--- config.mk ---
export PLATFORM = ihp-sg13g2
export DESIGN_NAME = gfx_fragment_tex
export DESIGN_NICKNAME = d
export VERILOG_FILES = /design/src/rtl/gfx_pkg.sv /design/src/rtl/gfx_texel_extract.sv /design/src/rtl/gfx_fragment_tex.sv
export SDC_FILE = /design/constraint.sdc
export NUM_CORES = 1
export LEC_CHECK = 0
export BUFFER_PORTS_ARGS = -buffer_cell sg13g2_buf_2
export CORE_ASPECT_RATIO = 1.1
export CORE_MARGIN = 22
export CORE_UTILIZATION = 40
export DETAILED_ROUTE_END_ITERATION = 10
export HOLD_SLACK_MARGIN = 0.02
export PLACE_DENSITY = 0.7
export SLEW_MARGIN = 30
export SYNTH_ARGS = -nofsm -noshare
export SYNTH_HDL_FRONTEND = slang
export SYNTH_HIERARCHICAL = 1
export SYNTH_SLANG_ARGS = --single-unit
--- constraint.sdc ---
create_clock -name clk_i -period 11.95 [get_ports clk_i]
set_clock_uncertainty 0.1 [all_clocks]
set_input_delay 2.39 -clock clk_i [delete_from_list [all_inputs] [get_ports clk_i]]
set_output_delay 2.39 -clock clk_i [all_outputs]
set_load 0.05 [all_outputs]
--- src/rtl/gfx_pkg.sv ---
// gfx_pkg: shared state encoding, texel size and RGB565 expansion for the fragment texture stage
package gfx_pkg;
  typedef enum logic [4:0] {
    IDLE  = 5'b00001,
    ADDR  = 5'b00010,
    FETCH = 5'b00100,
    OUT   = 5'b01000,
    ACK   = 5'b10000
  } frag_state_e;
  localparam int TEXEL_BPP = 16;
  function automatic logic [31:0] rgb565_to_argb(input logic [7:0] a, input logic [15:0] texel);
    return {a, texel[15:11], texel[15:13], texel[10:5], texel[10:9], texel[4:0], texel[4:2]};
  endfunction
endpackage

--- src/rtl/gfx_texel_extract.sv ---
// gfx_texel_extract: selects one RGB565 texel from a memory word and expands it to ARGB
module gfx_texel_extract
  import gfx_pkg::*;
#(
  parameter int MDW = 256
) (
  input  logic [MDW-1:0]                     data,
  input  logic [$clog2(MDW/TEXEL_BPP)-1:0]   lane,
  input  logic [7:0]                         a,
  output logic [31:0]                        argb
);
  assign argb = rgb565_to_argb(a, data[32'(lane) * TEXEL_BPP +: TEXEL_BPP]);
endmodule

--- src/rtl/gfx_fragment_tex.sv ---
// gfx_fragment_tex: fragment stage with clamped RGB565 texture fetch; GFX_FRAG_COLORKEY_EN builds colour-key discard
module gfx_fragment_tex
  import gfx_pkg::*;
#(
  parameter int point_width = 16,
  parameter int MDW = 256
) (
  input  logic                   clk_i,
  input  logic                   rst_ni,
  input  logic                   texture_enable_i,
  input  logic [31:0]            tex_base_i,
  input  logic [point_width-1:0] tex_size_x_i,
  input  logic [point_width-1:0] tex_size_y_i,
  input  logic                   colorkey_enable_i,
  input  logic [31:0]            colorkey_i,
  input  logic [point_width-1:0] pixel_x_i,
  input  logic [point_width-1:0] pixel_y_i,
  input  logic [point_width-1:0] pixel_z_i,
  input  logic [point_width-1:0] u_i,
  input  logic [point_width-1:0] v_i,
  input  logic [7:0]             a_i,
  input  logic [31:0]            color_i,
  input  logic                   write_i,
  output logic                   ack_o,
  output logic                   tex_request_o,
  output logic [31:0]            tex_addr_o,
  input  logic                   tex_ack_i,
  input  logic [MDW-1:0]         tex_data_i,
  input  logic                   wbm_busy_i,
  output logic [point_width-1:0] pixel_x_o,
  output logic [point_width-1:0] pixel_y_o,
  output logic [point_width-1:0] pixel_z_o,
  output logic [7:0]             a_o,
  output logic [31:0]            color_o,
  output logic                   write_o,
  input  logic                   ack_i
);
  localparam int OB = $clog2(MDW / 8);
  frag_state_e state_q, state_d;
  logic [point_width-1:0] u_q, v_q, sx, sy, uc, vc;
  logic [OB-2:0] lane_q;
  logic [31:0] idx, byte_addr, argb;
  logic keyed, unused_ok;
  assign sx = tex_size_x_i == '0 ? point_width'(1) : tex_size_x_i;
  assign sy = tex_size_y_i == '0 ? point_width'(1) : tex_size_y_i;
  assign uc = u_q < sx ? u_q : sx - 1'b1;
  assign vc = v_q < sy ? v_q : sy - 1'b1;
  assign idx = 32'(vc) * 32'(sx) + 32'(uc);
  assign byte_addr = tex_base_i + (idx << 1);
  gfx_texel_extract #(.MDW(MDW)) u_ext (
    .data (tex_data_i),
    .lane (lane_q),
    .a    (a_o),
    .argb (argb)
  );
`ifdef GFX_FRAG_COLORKEY_EN
  assign keyed = colorkey_enable_i && ((argb ^ colorkey_i) & 32'h00FF_FFFF) == '0;
  assign unused_ok = byte_addr[0];
`else
  assign keyed = 1'b0;
  assign unused_ok = ^{byte_addr[0], colorkey_enable_i, colorkey_i};
`endif
  always_comb begin
    state_d = state_q;
    case (state_q)
      IDLE:    state_d = write_i ? (texture_enable_i ? ADDR : OUT) : IDLE;
      ADDR:    state_d = FETCH;
      FETCH:   state_d = tex_ack_i ? (keyed ? ACK : OUT) : FETCH;
      OUT:     state_d = (write_o && ack_i) ? ACK : OUT;
      ACK:     state_d = IDLE;
      default: state_d = IDLE;
    endcase
  end
  always_ff @(posedge clk_i) begin
    if (!rst_ni) begin
      state_q       <= IDLE;
      ack_o         <= 1'b0;
      tex_request_o <= 1'b0;
      tex_addr_o    <= '0;
      pixel_x_o     <= '0;
      pixel_y_o     <= '0;
      pixel_z_o     <= '0;
      a_o           <= '0;
      color_o       <= '0;
      write_o       <= 1'b0;
      u_q           <= '0;
      v_q           <= '0;
      lane_q        <= '0;
    end else begin
      state_q <= state_d;
      ack_o   <= state_d == ACK;
      if (state_q == IDLE && write_i) begin
        pixel_x_o <= pixel_x_i;
        pixel_y_o <= pixel_y_i;
        pixel_z_o <= pixel_z_i;
        a_o       <= a_i;
        u_q       <= u_i;
        v_q       <= v_i;
        if (!texture_enable_i) color_o <= color_i;
      end
      if (state_q == ADDR) begin
        tex_addr_o <= byte_addr & ~(32'(MDW / 8) - 32'd1);
        lane_q     <= byte_addr[OB-1:1];
      end
      if (state_q == FETCH) begin
        tex_request_o <= tex_ack_i ? 1'b0 : (tex_request_o | ~wbm_busy_i);
        if (tex_ack_i && !keyed) color_o <= argb;
      end
      if (state_q == OUT) write_o <= ~(write_o & ack_i);
    end
  end
endmodule

==> results of run 1 <==
[synth_stat cells, drive strengths merged (11+ instances only)]
master  number  area share, %
buf        419            8.4
and4        18           0.57
and3        30           0.83
nor2b       68            1.4
xnor2      408             13
o21ai      341            6.7
or3         25           0.69
inv        113            1.3
nand2b      79            1.6
nand3      173            3.4
a21o       104            2.9
and2       179            3.5
dfrbpq     158             17
nor2       288            4.6
nand2      485            7.7
a22oi       86            2.0
or4         11           0.35
nand4       52            1.2
a21oi      243            4.9
xor2       102            3.2
nor4        20           0.57
nor3        53            1.1
a221oi      52            1.6
mux2       108            4.3
mux4        65            5.4
or2         66            1.3
nand3b      20           0.55
[power by group through the flow]
stage	combinational [mW]	clock (mW)	sequential [mW]
after detailed placement	1.95	0	0.779
after global routing	2.18	0.848	0.777
final	1.96	0.813	0.774
after CTS	1.96	0.822	0.774
after floorplan	1.61	0	0.808
after global placement	1.91	0	0.778
[flip-flops by register name, indices dropped and copies added, names as in the netlist]
| register | flops |
|---|---|
| a_o | 8 |
| ack_o | 1 |
| color_o | 32 |
| lane_q | 4 |
| pixel_x_o | 16 |
| pixel_y_o | 16 |
| pixel_z_o | 16 |
| state_q | 4 |
| tex_addr_o | 27 |
| tex_request_o | 1 |
| u_q | 16 |
| v_q | 16 |
| write_o | 1 |
[kinds of logic after synthesis]
kind of cell | share of synthesized area (%)
XOR/XNOR | 16.1
flip-flops | 16.9
AO/OA/AOI/OAI | 18.2
AND/OR/NAND/NOR | 29.3
other | 0.0316
buffers and inverters | 9.76
multiplexers | 9.67
[layer usage]
| layer | part of all wire, % | wire (um) | track usage (%) |
|---|---|---|---|
| Metal2 | 49 | 62400 | 25.3 |
| Metal3 | 46 | 58300 | 18.3 |
| Metal4 | 4.9 | 6310 | 0.526 |
| Metal5 | 0.50 | 637 | 0.143 |
[through the flow]
step	worst slack, ns	cell area [um2]	cells	utilization, %
2_1_floorplan	3.38	47000	3929	-
3_3_place_gp	1.60	49900	4293	44.0
3_5_place_dp	1.46	49900	4293	44.0
4_1_cts	1.85	52100	4344	46.0
5_1_grt	1.04	52100	4344	46.0
6_report	1.68	52100	4344	46.0
[critical path: cells and delay by family]
family | cells | cell delay (ns)
AOI/OAI and AO/OA | 23 | 3.97
and+or+nand+nor | 14 | 2.56
xor gates and xnor gates | 4 | 0.81
buffers and inverters | 4 | 0.57
[worst paths after layout]
check	startpoint	end	slack (ns)	cells after the start
setup / recovery	tex_size_y_i[1]	tex_addr_o[31]	1.68	45
hold / removal	tex_addr_o[5]	tex_addr_o[5]	0.19	2
setup reg to reg	v_q[5]	tex_addr_o[31]	3.79	45
hold reg to reg	tex_addr_o[5]	tex_addr_o[5]	0.19	2
[cell type report]
type | count | share of cell area, %
clock buffer | 49 | 4.27
clock inverter | 2 | 0.0209
inverter | 113 | 1.18
multi-input combinational | 3076 | 64.5
sequential | 158 | 14.9
tie | 163 | 2.27
timing repair buffer | 783 | 12.9
==> flow_summary_export.csv, run 1 <==
group,metric,value,unit
floorplan,rows,93,
routing,vias,26800,
power_and_ir_drop,seq_power_share,21.8,%
power_and_ir_drop,powerDensity,68.1,mW/mm2
power_and_ir_drop,p_switching,1.37,mW
synthesis,synth-seq-cells,158,
routing,viasPerCell,6.18,
cells_and_area,area_delta_synth_final,13.6,%
floorplan,die_h,399,um
clock_tree,clk_latency,0.32,ns
worst_setup_path,setup.worst_path.start_class,"input pin",
global_routing,grt_use_total,10.9,%
worst_hold_path,min_path_type,"reg -> reg",
sta,fin_crit,10.27,ns
sta,worstMarginPinSlew,0.680,ns
cells_and_area,fillers,7104,
power_and_ir_drop,ir_worst_vdd,4410,uV
cells_and_area,seq_area,0.00774,mm2
routing,firstDrtPassIters,5,
synthesis,syn-instance-count,3768,
floorplan,n_tap_cell,0,
sta,drv_fanout,1,
worst_setup_path,path_class,"in -> reg",
synthesis,avgSynthCellArea,12.2,um2
routing,ant_nets,0,
sta,max_freq,0.0974,GHz
routing,wl_per_cell,29.4,um
floorplan,io_pins,603,
synthesis,syn_area,0.0459,mm2
status,status,"finished with violations",
worst_setup_path,crit_path_max_incr_delay,0.46,ns
sta,slew_violations,0,
sta,fin_tns_setup,0,ns
worst_setup_path,arrival,10.34,ns
clock_tree,cts_max_path_buffers,3,
clock_tree,clkSinkCount,158,
worst_setup_path,cp-end-kind,"flip-flop",
floorplan,core-area,0.113,mm2
synthesis,synth.distinct_cells,40,
synthesis,synth_top_flop_cell,"dfrbpq_1",
cells_and_area,layout-drive-gt1-share,14.5,%
clock_tree,post-cts-setup-buffers,0,
sta,hold_viol_final,0,
floorplan,initial_core_util,40.5,%
sta,setup-violations-final,0,
power_and_ir_drop,pwr-share-comb,55.3,%
cells_and_area,final_common_cell,"buf_2",
power_and_ir_drop,intPower,2.17,mW
sta,finalCritPeriodShare,86.0,%
worst_setup_path,cp_max_fo,8,
cells_and_area,mostFrequentLayoutCells,"buf_2, nand2_1, xnor2_1",
power_and_ir_drop,swShare,38.7,%
synthesis,ys_seq_area_share,16.9,%
worst_setup_path,slowest_stage,"nor4_1",
routing,drt_iter0_markers,1658,
global_routing,grt_remaining_overflow,0,
job,maxCapViolations,0,
placement,gp_congestion,0.628,
sta,rsz0062_at_grt,"no",
worst_setup_path,required,12.02,ns
sta,worst_slew_margin_rel,72.9,%
power_and_ir_drop,finalPower,3.55,mW
placement,portBuffers,563,
global_routing,grt_pass1_wl,185000,um
power_and_ir_drop,p_leak,4080,nW
clock_tree,cts-root-buf,"buf_16",
cells_and_area,finalNetCount,4824,
status,violations,"max-fanout violations",
clock_tree,htreeDepth,5,
power_and_ir_drop,clock_power_share,22.9,%
clock_tree,postCtsHoldBufs,0,
global_routing,grt_max_degree,17,
routing,wirelength,128000,um
global_routing,grt_pass1_vias,25900,
worst_setup_path,crit_top_cell,"o21ai_1",
clock_tree,numCtsBuffers,49,
floorplan,dieArea,0.146,mm2
routing,drc_errors,0,
cells_and_area,multi_input_area,0.0336,mm2
clock_tree,clk_pin_slew,0.02,ns
floorplan,die_x,367,um
sta,holdWs,0.190,ns
clock_tree,post_cts_resized,0,
clock_tree,cts_tree,"done",
synthesis,yosysWarningCount,4,
cells_and_area,n_antenna_cell,0,
placement,hpwl,111000,um
global_routing,antenna_found_initial,0,
Note: power is estimated with default switching activity, not from simulation.
==> run 2: changes to the inputs <==
- CELL_PAD_IN_SITES_DETAIL_PLACEMENT: default -> 0
- CELL_PAD_IN_SITES_GLOBAL_PLACEMENT: default -> 1
- PLACE_DENSITY: 0.7 -> 0.87
==> run 2 against run 1 <==
Effect of this change: the flow still finishes with violations (max-fanout violations); clock-buffer cell count unchanged; register-to-register slack worse by 0.13 ns; via count is 0.57% higher; wire length increased by 1.8%; die area stayed put; flip-flop and latch count stayed put; utilization is essentially flat; highest routed layer unchanged; hold slack gained 0.0019 ns; first-iteration DRC count decreased by 0.36%; sequential share of layout area barely moved.
==> flow_summary_export.csv, run 2 (same netlist as run 1, synthesis figures left out) <==
group,metric,value,unit
clock_tree,cts_max_path_buffers,3,
worst_setup_path,arrival,10.45,ns
cells_and_area,mostFrequentLayoutCells,"buf_2, nand2_1, xnor2_1",
worst_setup_path,slowest_stage,"nor4_1",
global_routing,grt_remaining_overflow,0,
routing,wl_per_cell,29.9,um
placement,hpwl,113000,um
floorplan,io_pins,603,
sta,hold_viol_final,0,
floorplan,die_x,367,um
floorplan,die_h,399,um
routing,wirelength,130000,um
worst_setup_path,cp-end-kind,"flip-flop",
power_and_ir_drop,clock_power_share,23.0,%
sta,rsz0062_at_grt,"no",
worst_setup_path,cp_max_fo,8,
status,violations,"max-fanout violations",
routing,firstDrtPassIters,5,
sta,fin_crit,10.38,ns
routing,dr_wl_metal4,7380,um
sta,setup-violations-final,0,
global_routing,grt_pass1_vias,26300,
routing,vias,27000,
global_routing,grt_pass1_wl,188000,um
floorplan,rows,93,
placement,gp_congestion,0.633,
sta,slew_violations,0,
worst_setup_path,critical_path_buf_inv_count,6,
cells_and_area,final_cells,4348,
clock_tree,postCtsHoldBufs,0,
cells_and_area,largest_register,"color_o",
job,maxCapViolations,0,
worst_setup_path,crit_family,"compound AO/OA/AOI/OAI gates",
power_and_ir_drop,p_switching,1.37,mW
sta,drv_fanout,1,
cells_and_area,final_common_cell,"buf_2",
power_and_ir_drop,intPower,2.17,mW
power_and_ir_drop,swShare,38.6,%
power_and_ir_drop,p_leak,4060,nW
worst_setup_path,reg2reg_depth,45,
clock_tree,post_cts_resized,0,
routing,drc_errors,0,
worst_setup_path,crit_cells,48,
floorplan,dieArea,0.146,mm2
clock_tree,post-cts-setup-buffers,0,
routing,viasPerCell,6.21,
cells_and_area,n_antenna_cell,0,
worst_setup_path,reg2reg_to,"tex_addr_o[31]",
routing,drt_iter0_markers,1652,
power_and_ir_drop,seq_power_share,21.9,%
worst_setup_path,setup.worst_path.start_class,"input pin",
floorplan,initial_core_util,40.5,%
clock_tree,clk_pin_slew,0.02,ns
clock_tree,numCtsBuffers,49,
status,status,"finished with violations",
power_and_ir_drop,pwr-share-comb,55.2,%
global_routing,grt_use_total,11.2,%
floorplan,core-area,0.113,mm2
sta,worstMarginPinSlew,0.584,ns
clock_tree,cts-root-buf,"buf_16",
clock_tree,cts_tree,"done",
sta,finalCritPeriodShare,86.9,%
worst_setup_path,timing.critical_path.from,"tex_size_y_i[1]",
sta,worst_slew_margin_rel,76.7,%
cells_and_area,area_delta_synth_final,13.7,%
routing,route.metal3.wl,58800,um
cells_and_area,layout-drive-gt1-share,14.5,%
cells_and_area,largest_reg_flops,32,
sta,fin_tns_setup,0,ns
routing,ant_nets,0,
worst_setup_path,r2r_slack,3.66,ns
worst_setup_path,crit_top_cell,"o21ai_1",
global_routing,antenna_found_initial,0,
routing,drt-metal2-wl,63200,um
worst_setup_path,crit_path_max_incr_delay,0.46,ns
global_routing,grt_max_degree,17,
worst_setup_path,required,12.03,ns
placement,dp.cells,4297,
cells_and_area,top_regs,"color_o: 32 flops, tex_addr_o: 27 flops",
worst_setup_path,endpoint,"tex_addr_o[31]",
floorplan,n_tap_cell,0,
clock_tree,clk_latency,0.31,ns
power_and_ir_drop,powerDensity,67.9,mW/mm2
worst_setup_path,worstReg2RegStart,"v_q[5]",
placement,portBuffers,563,
power_and_ir_drop,ir_worst_vdd,3140,uV
clock_tree,clkSinkCount,158,
sta,max_freq,0.0963,GHz
worst_setup_path,path_class,"in -> reg",
cells_and_area,finalNetCount,4828,
worst_hold_path,min_path_type,"reg -> reg",
clock_tree,htreeDepth,5,
-- run 2: worst min path at each step --
stage,from,to,cells past startpoint
6_report,tex_addr_o[15],tex_addr_o[15],2
5_1_grt,tex_addr_o[28],tex_addr_o[28],2
3_3_place_gp,tex_addr_o[28],tex_addr_o[28],2
4_1_cts,tex_addr_o[28],tex_addr_o[28],2
2_1_floorplan,lane_q[0],lane_q[0],2
3_5_place_dp,tex_addr_o[28],tex_addr_o[28],2
-- run 2: power by group through the flow --
stage	combinational [mW]	clock, mW	sequential (mW)
after floorplan	1.61	0	0.808
after global placement	1.92	0	0.779
after detailed placement	1.95	0	0.780
after CTS	1.96	0.818	0.775
after global routing	2.19	0.842	0.778
final	1.95	0.813	0.775
-- run 2: per-stage QoR --
| stage | hold slack (ns) | power (mW) | utilization [%] | cell area (um2) | setup slack, ns |
|---|---|---|---|---|---|
| final | 0.192 | 3.54 | 46.0 | 52100 | 1.57 |
| after global routing | 0.201 | 3.81 | 46.0 | 52100 | 0.648 |
| after CTS | 0.194 | 3.55 | 46.0 | 52100 | 1.68 |
| after detailed placement | 0.188 | 2.73 | 44.0 | 49900 | 1.32 |
| after global placement | 0.185 | 2.70 | 44.0 | 49900 | 1.37 |
| after floorplan | 0.202 | 2.42 | - | 47000 | 3.38 |
-- run 2: worst min-delay path, stage by stage (launching register included) --
cell	delay, ns
dfrbpq_1	0.17
nand2_1	0.04
a21oi_1	0.05
-- run 2: final cells by class --
type | count | area [um2]
Fill cell | 7155 | 61300
Inverter | 113 | 615
Timing Repair Buffer | 787 | 6730
Tie cell | 163 | 1180
Clock buffer | 49 | 2220
Multi-Input combinational cell | 3076 | 33600
Sequential cell | 158 | 7740
Clock inverter | 2 | 10.9
-- run 2: layer usage --
layer   GRT usage (%)  share of wire (%)
Metal5          0.103               0.37
Metal4          0.768                5.7
Metal3           18.6                 45
Metal2           25.9                 49
==> run 3: changes to the inputs <==
--- a/config.mk
+++ b/config.mk
@@ -7,6 +7,5 @@
 export LEC_CHECK = 0
-export BUFFER_PORTS_ARGS = -buffer_cell sg13g2_buf_2
 export CELL_PAD_IN_SITES_DETAIL_PLACEMENT = 0
 export CELL_PAD_IN_SITES_GLOBAL_PLACEMENT = 1
-export CORE_ASPECT_RATIO = 1.1
+export CORE_ASPECT_RATIO = 0.9
 export CORE_MARGIN = 22
@@ -14,4 +13,5 @@
 export DETAILED_ROUTE_END_ITERATION = 10
+export DONT_BUFFER_PORTS = 1
 export HOLD_SLACK_MARGIN = 0.02
-export PLACE_DENSITY = 0.87
+export PLACE_DENSITY = 0.79
 export SLEW_MARGIN = 30
==> constraint.sdc (replaced) <==
create_clock -name clk_i -period 11.95 [get_ports clk_i]
set_clock_uncertainty 0.1 [all_clocks]
set_input_delay 0.5975 -clock clk_i [delete_from_list [all_inputs] [get_ports clk_i]]
set_output_delay 0.5975 -clock clk_i [all_outputs]
set_load 0.05 [all_outputs]
==> run 3 against run 2 <==
Effect of this change: the flow still finishes with violations (max-fanout violations); first-iteration DRC count shrank 31%; non-clock buffer count shrank 629; die area is essentially flat; maximum frequency grew 20%; global-route usage shrank 0.67 points; wire length shrank 5.3%; largest power group unchanged.
==> flow_summary_export.csv, run 3 (same netlist as run 1, synthesis figures left out) <==
group,metric,value,unit
global_routing,grt_pass1_vias,23600,
worst_hold_path,min_path_type,"reg -> reg",
sta,fin_tns_setup,0,ns
placement,hpwl,104000,um
floorplan,io_pins,603,
worst_hold_path,holdCritStartpoint,"state_q[3]",
clock_tree,cts-root-buf,"buf_16",
worst_setup_path,crit_path_max_incr_delay,0.47,ns
floorplan,rows,84,
routing,drt_iter0_markers,1148,
status,violations,"max-fanout violations",
sta,slew_violations,0,
clock_tree,clkSinkCount,158,
routing,wirelength,123000,um
clock_tree,htreeDepth,5,
floorplan,dieArea,0.146,mm2
worst_setup_path,critical_path_buf_inv_count,3,
cells_and_area,final_cells,3719,
worst_setup_path,timing.critical_path.from,"tex_size_y_i[1]",
power_and_ir_drop,powerDensity,74.5,mW/mm2
routing,dr_wl_metal4,3000,um
sta,fin_crit,8.62,ns
global_routing,grt_pass1_wl,175000,um
worst_setup_path,crit_family,"compound AO/OA/AOI/OAI gates",
floorplan,initial_core_util,40.5,%
worst_setup_path,r2r_slack,3.46,ns
floorplan,die_h,365,um
cells_and_area,largest_register,"color_o",
worst_setup_path,arrival,8.69,ns
routing,wl_per_cell,33.1,um
sta,holdWs,0.275,ns
routing,ant_nets,0,
power_and_ir_drop,p_leak,4340,nW
job,maxCapViolations,0,
sta,finalCritPeriodShare,72.1,%
cells_and_area,mostFrequentLayoutCells,"nand2_1, xnor2_1, o21ai_1",
worst_setup_path,slowest_stage,"nor4_1",
sta,rsz0062_at_grt,"no",
clock_tree,cts_tree,"done",
clock_tree,post_cts_resized,0,
worst_setup_path,path_class,"in -> reg",
placement,dp.cells,3668,
routing,route.metal3.wl,66800,um
sta,max_freq,0.116,GHz
floorplan,die_x,401,um
cells_and_area,layout-drive-gt1-share,1.83,%
cells_and_area,n_antenna_cell,0,
worst_setup_path,cp-end-kind,"flip-flop",
routing,drt-metal2-wl,52700,um
global_routing,antenna_found_initial,0,
routing,firstDrtPassIters,5,
floorplan,core-area,0.113,mm2
clock_tree,clk_pin_slew,0.02,ns
routing,drc_errors,0,
global_routing,grt_remaining_overflow,0,
clock_tree,cts_max_path_buffers,3,
cells_and_area,area_delta_synth_final,1.50,%
global_routing,grt_max_degree,95,
cells_and_area,final_util,41.1,%
clock_tree,numCtsBuffers,49,
sta,setup-violations-final,0,
worst_setup_path,required,12.03,ns
floorplan,n_tap_cell,0,
placement,gp_congestion,0.676,
sta,hold_viol_final,0,
worst_setup_path,crit_top_cell,"o21ai_1",
clock_tree,clk_latency,0.31,ns
sta,drv_fanout,1,
worst_setup_path,setup.worst_path.start_class,"input pin",
clock_tree,postCtsHoldBufs,0,
placement,dpl-instance-area,0.0443,mm2
cells_and_area,top_regs,"color_o: 32 flops, tex_addr_o: 27 flops",
placement,portBuffers,0,
clock_tree,post-cts-setup-buffers,0,
routing,viasPerCell,6.48,
worst_setup_path,worstReg2RegStart,"v_q[3]",
status,status,"finished with violations",
cells_and_area,fillers,7306,
global_routing,grt_use_total,10.5,%
worst_setup_path,cp_max_fo,8,
sta,worst_slew_margin_rel,70.2,%
routing,vias,24100,
sta,worstMarginPinSlew,0.746,ns
cells_and_area,finalInstanceArea,0.0466,mm2
cells_and_area,largest_reg_flops,32,
cells_and_area,final_common_cell,"nand2_1",
power_and_ir_drop,ir_worst_vdd,3750,uV
cells_and_area,finalNetCount,4199,
-- run 3: cell count changes in the layout (fill, tap and decap cells not counted) --
cell and delta:
buf_2 -563, buf_1 -66
-- run 3: per-layer routing --
layer | vias to the layer above | track usage (%) | share of wire, %
Metal5 | - | 0.0697 | 0.40
Metal4 | 41 | 0.0405 | 2.4
Metal3 | 564 | 21.3 | 54
Metal2 | 10900 | 20.4 | 43
Metal1 | 12600 | - | -
-- run 3: worst register-to-register path, delay by kind of cell, from the launching register on --
kind	cells	stage delay, ns
AO/OA/AOI/OAI	22	3.68
multiplexers	1	0.15
flip-flops	1	0.19
XOR/XNOR	2	0.51
buffers and inverters	3	0.62
AND/OR/NAND/NOR	17	3.13
-- run 3: layout make-up --
type	count	area (um2)	share of cell area [%]
Timing Repair Buffer	158	1150	2.46
Inverter	113	615	1.32
Clock inverter	2	10.9	0.0234
Sequential cell	158	7740	16.6
Multi-Input combinational cell	3076	33600	72.3
Tie cell	163	1180	2.54
Clock buffer	49	2220	4.77
-- run 3: stage by stage --
stage	power [mW]	setup WS, ns
final	3.47	3.33
after global routing	3.72	2.49
after CTS	3.48	3.37
after detailed placement	2.63	3.06
after global placement	2.61	3.12
after floorplan	2.42	5.17
-- run 3: worst paths after layout --
path,to,depth (start not counted)
max,tex_addr_o[31],45
min,ack_o,2
min reg2reg,ack_o,2
max reg2reg,tex_addr_o[31],45
-- run 3: report_power, final --
part	internal, mW	total [mW]	switching, mW
registers	0.758	0.817	0.0587
clock network	0.595	0.845	0.246
logic	0.769	1.81	1.04
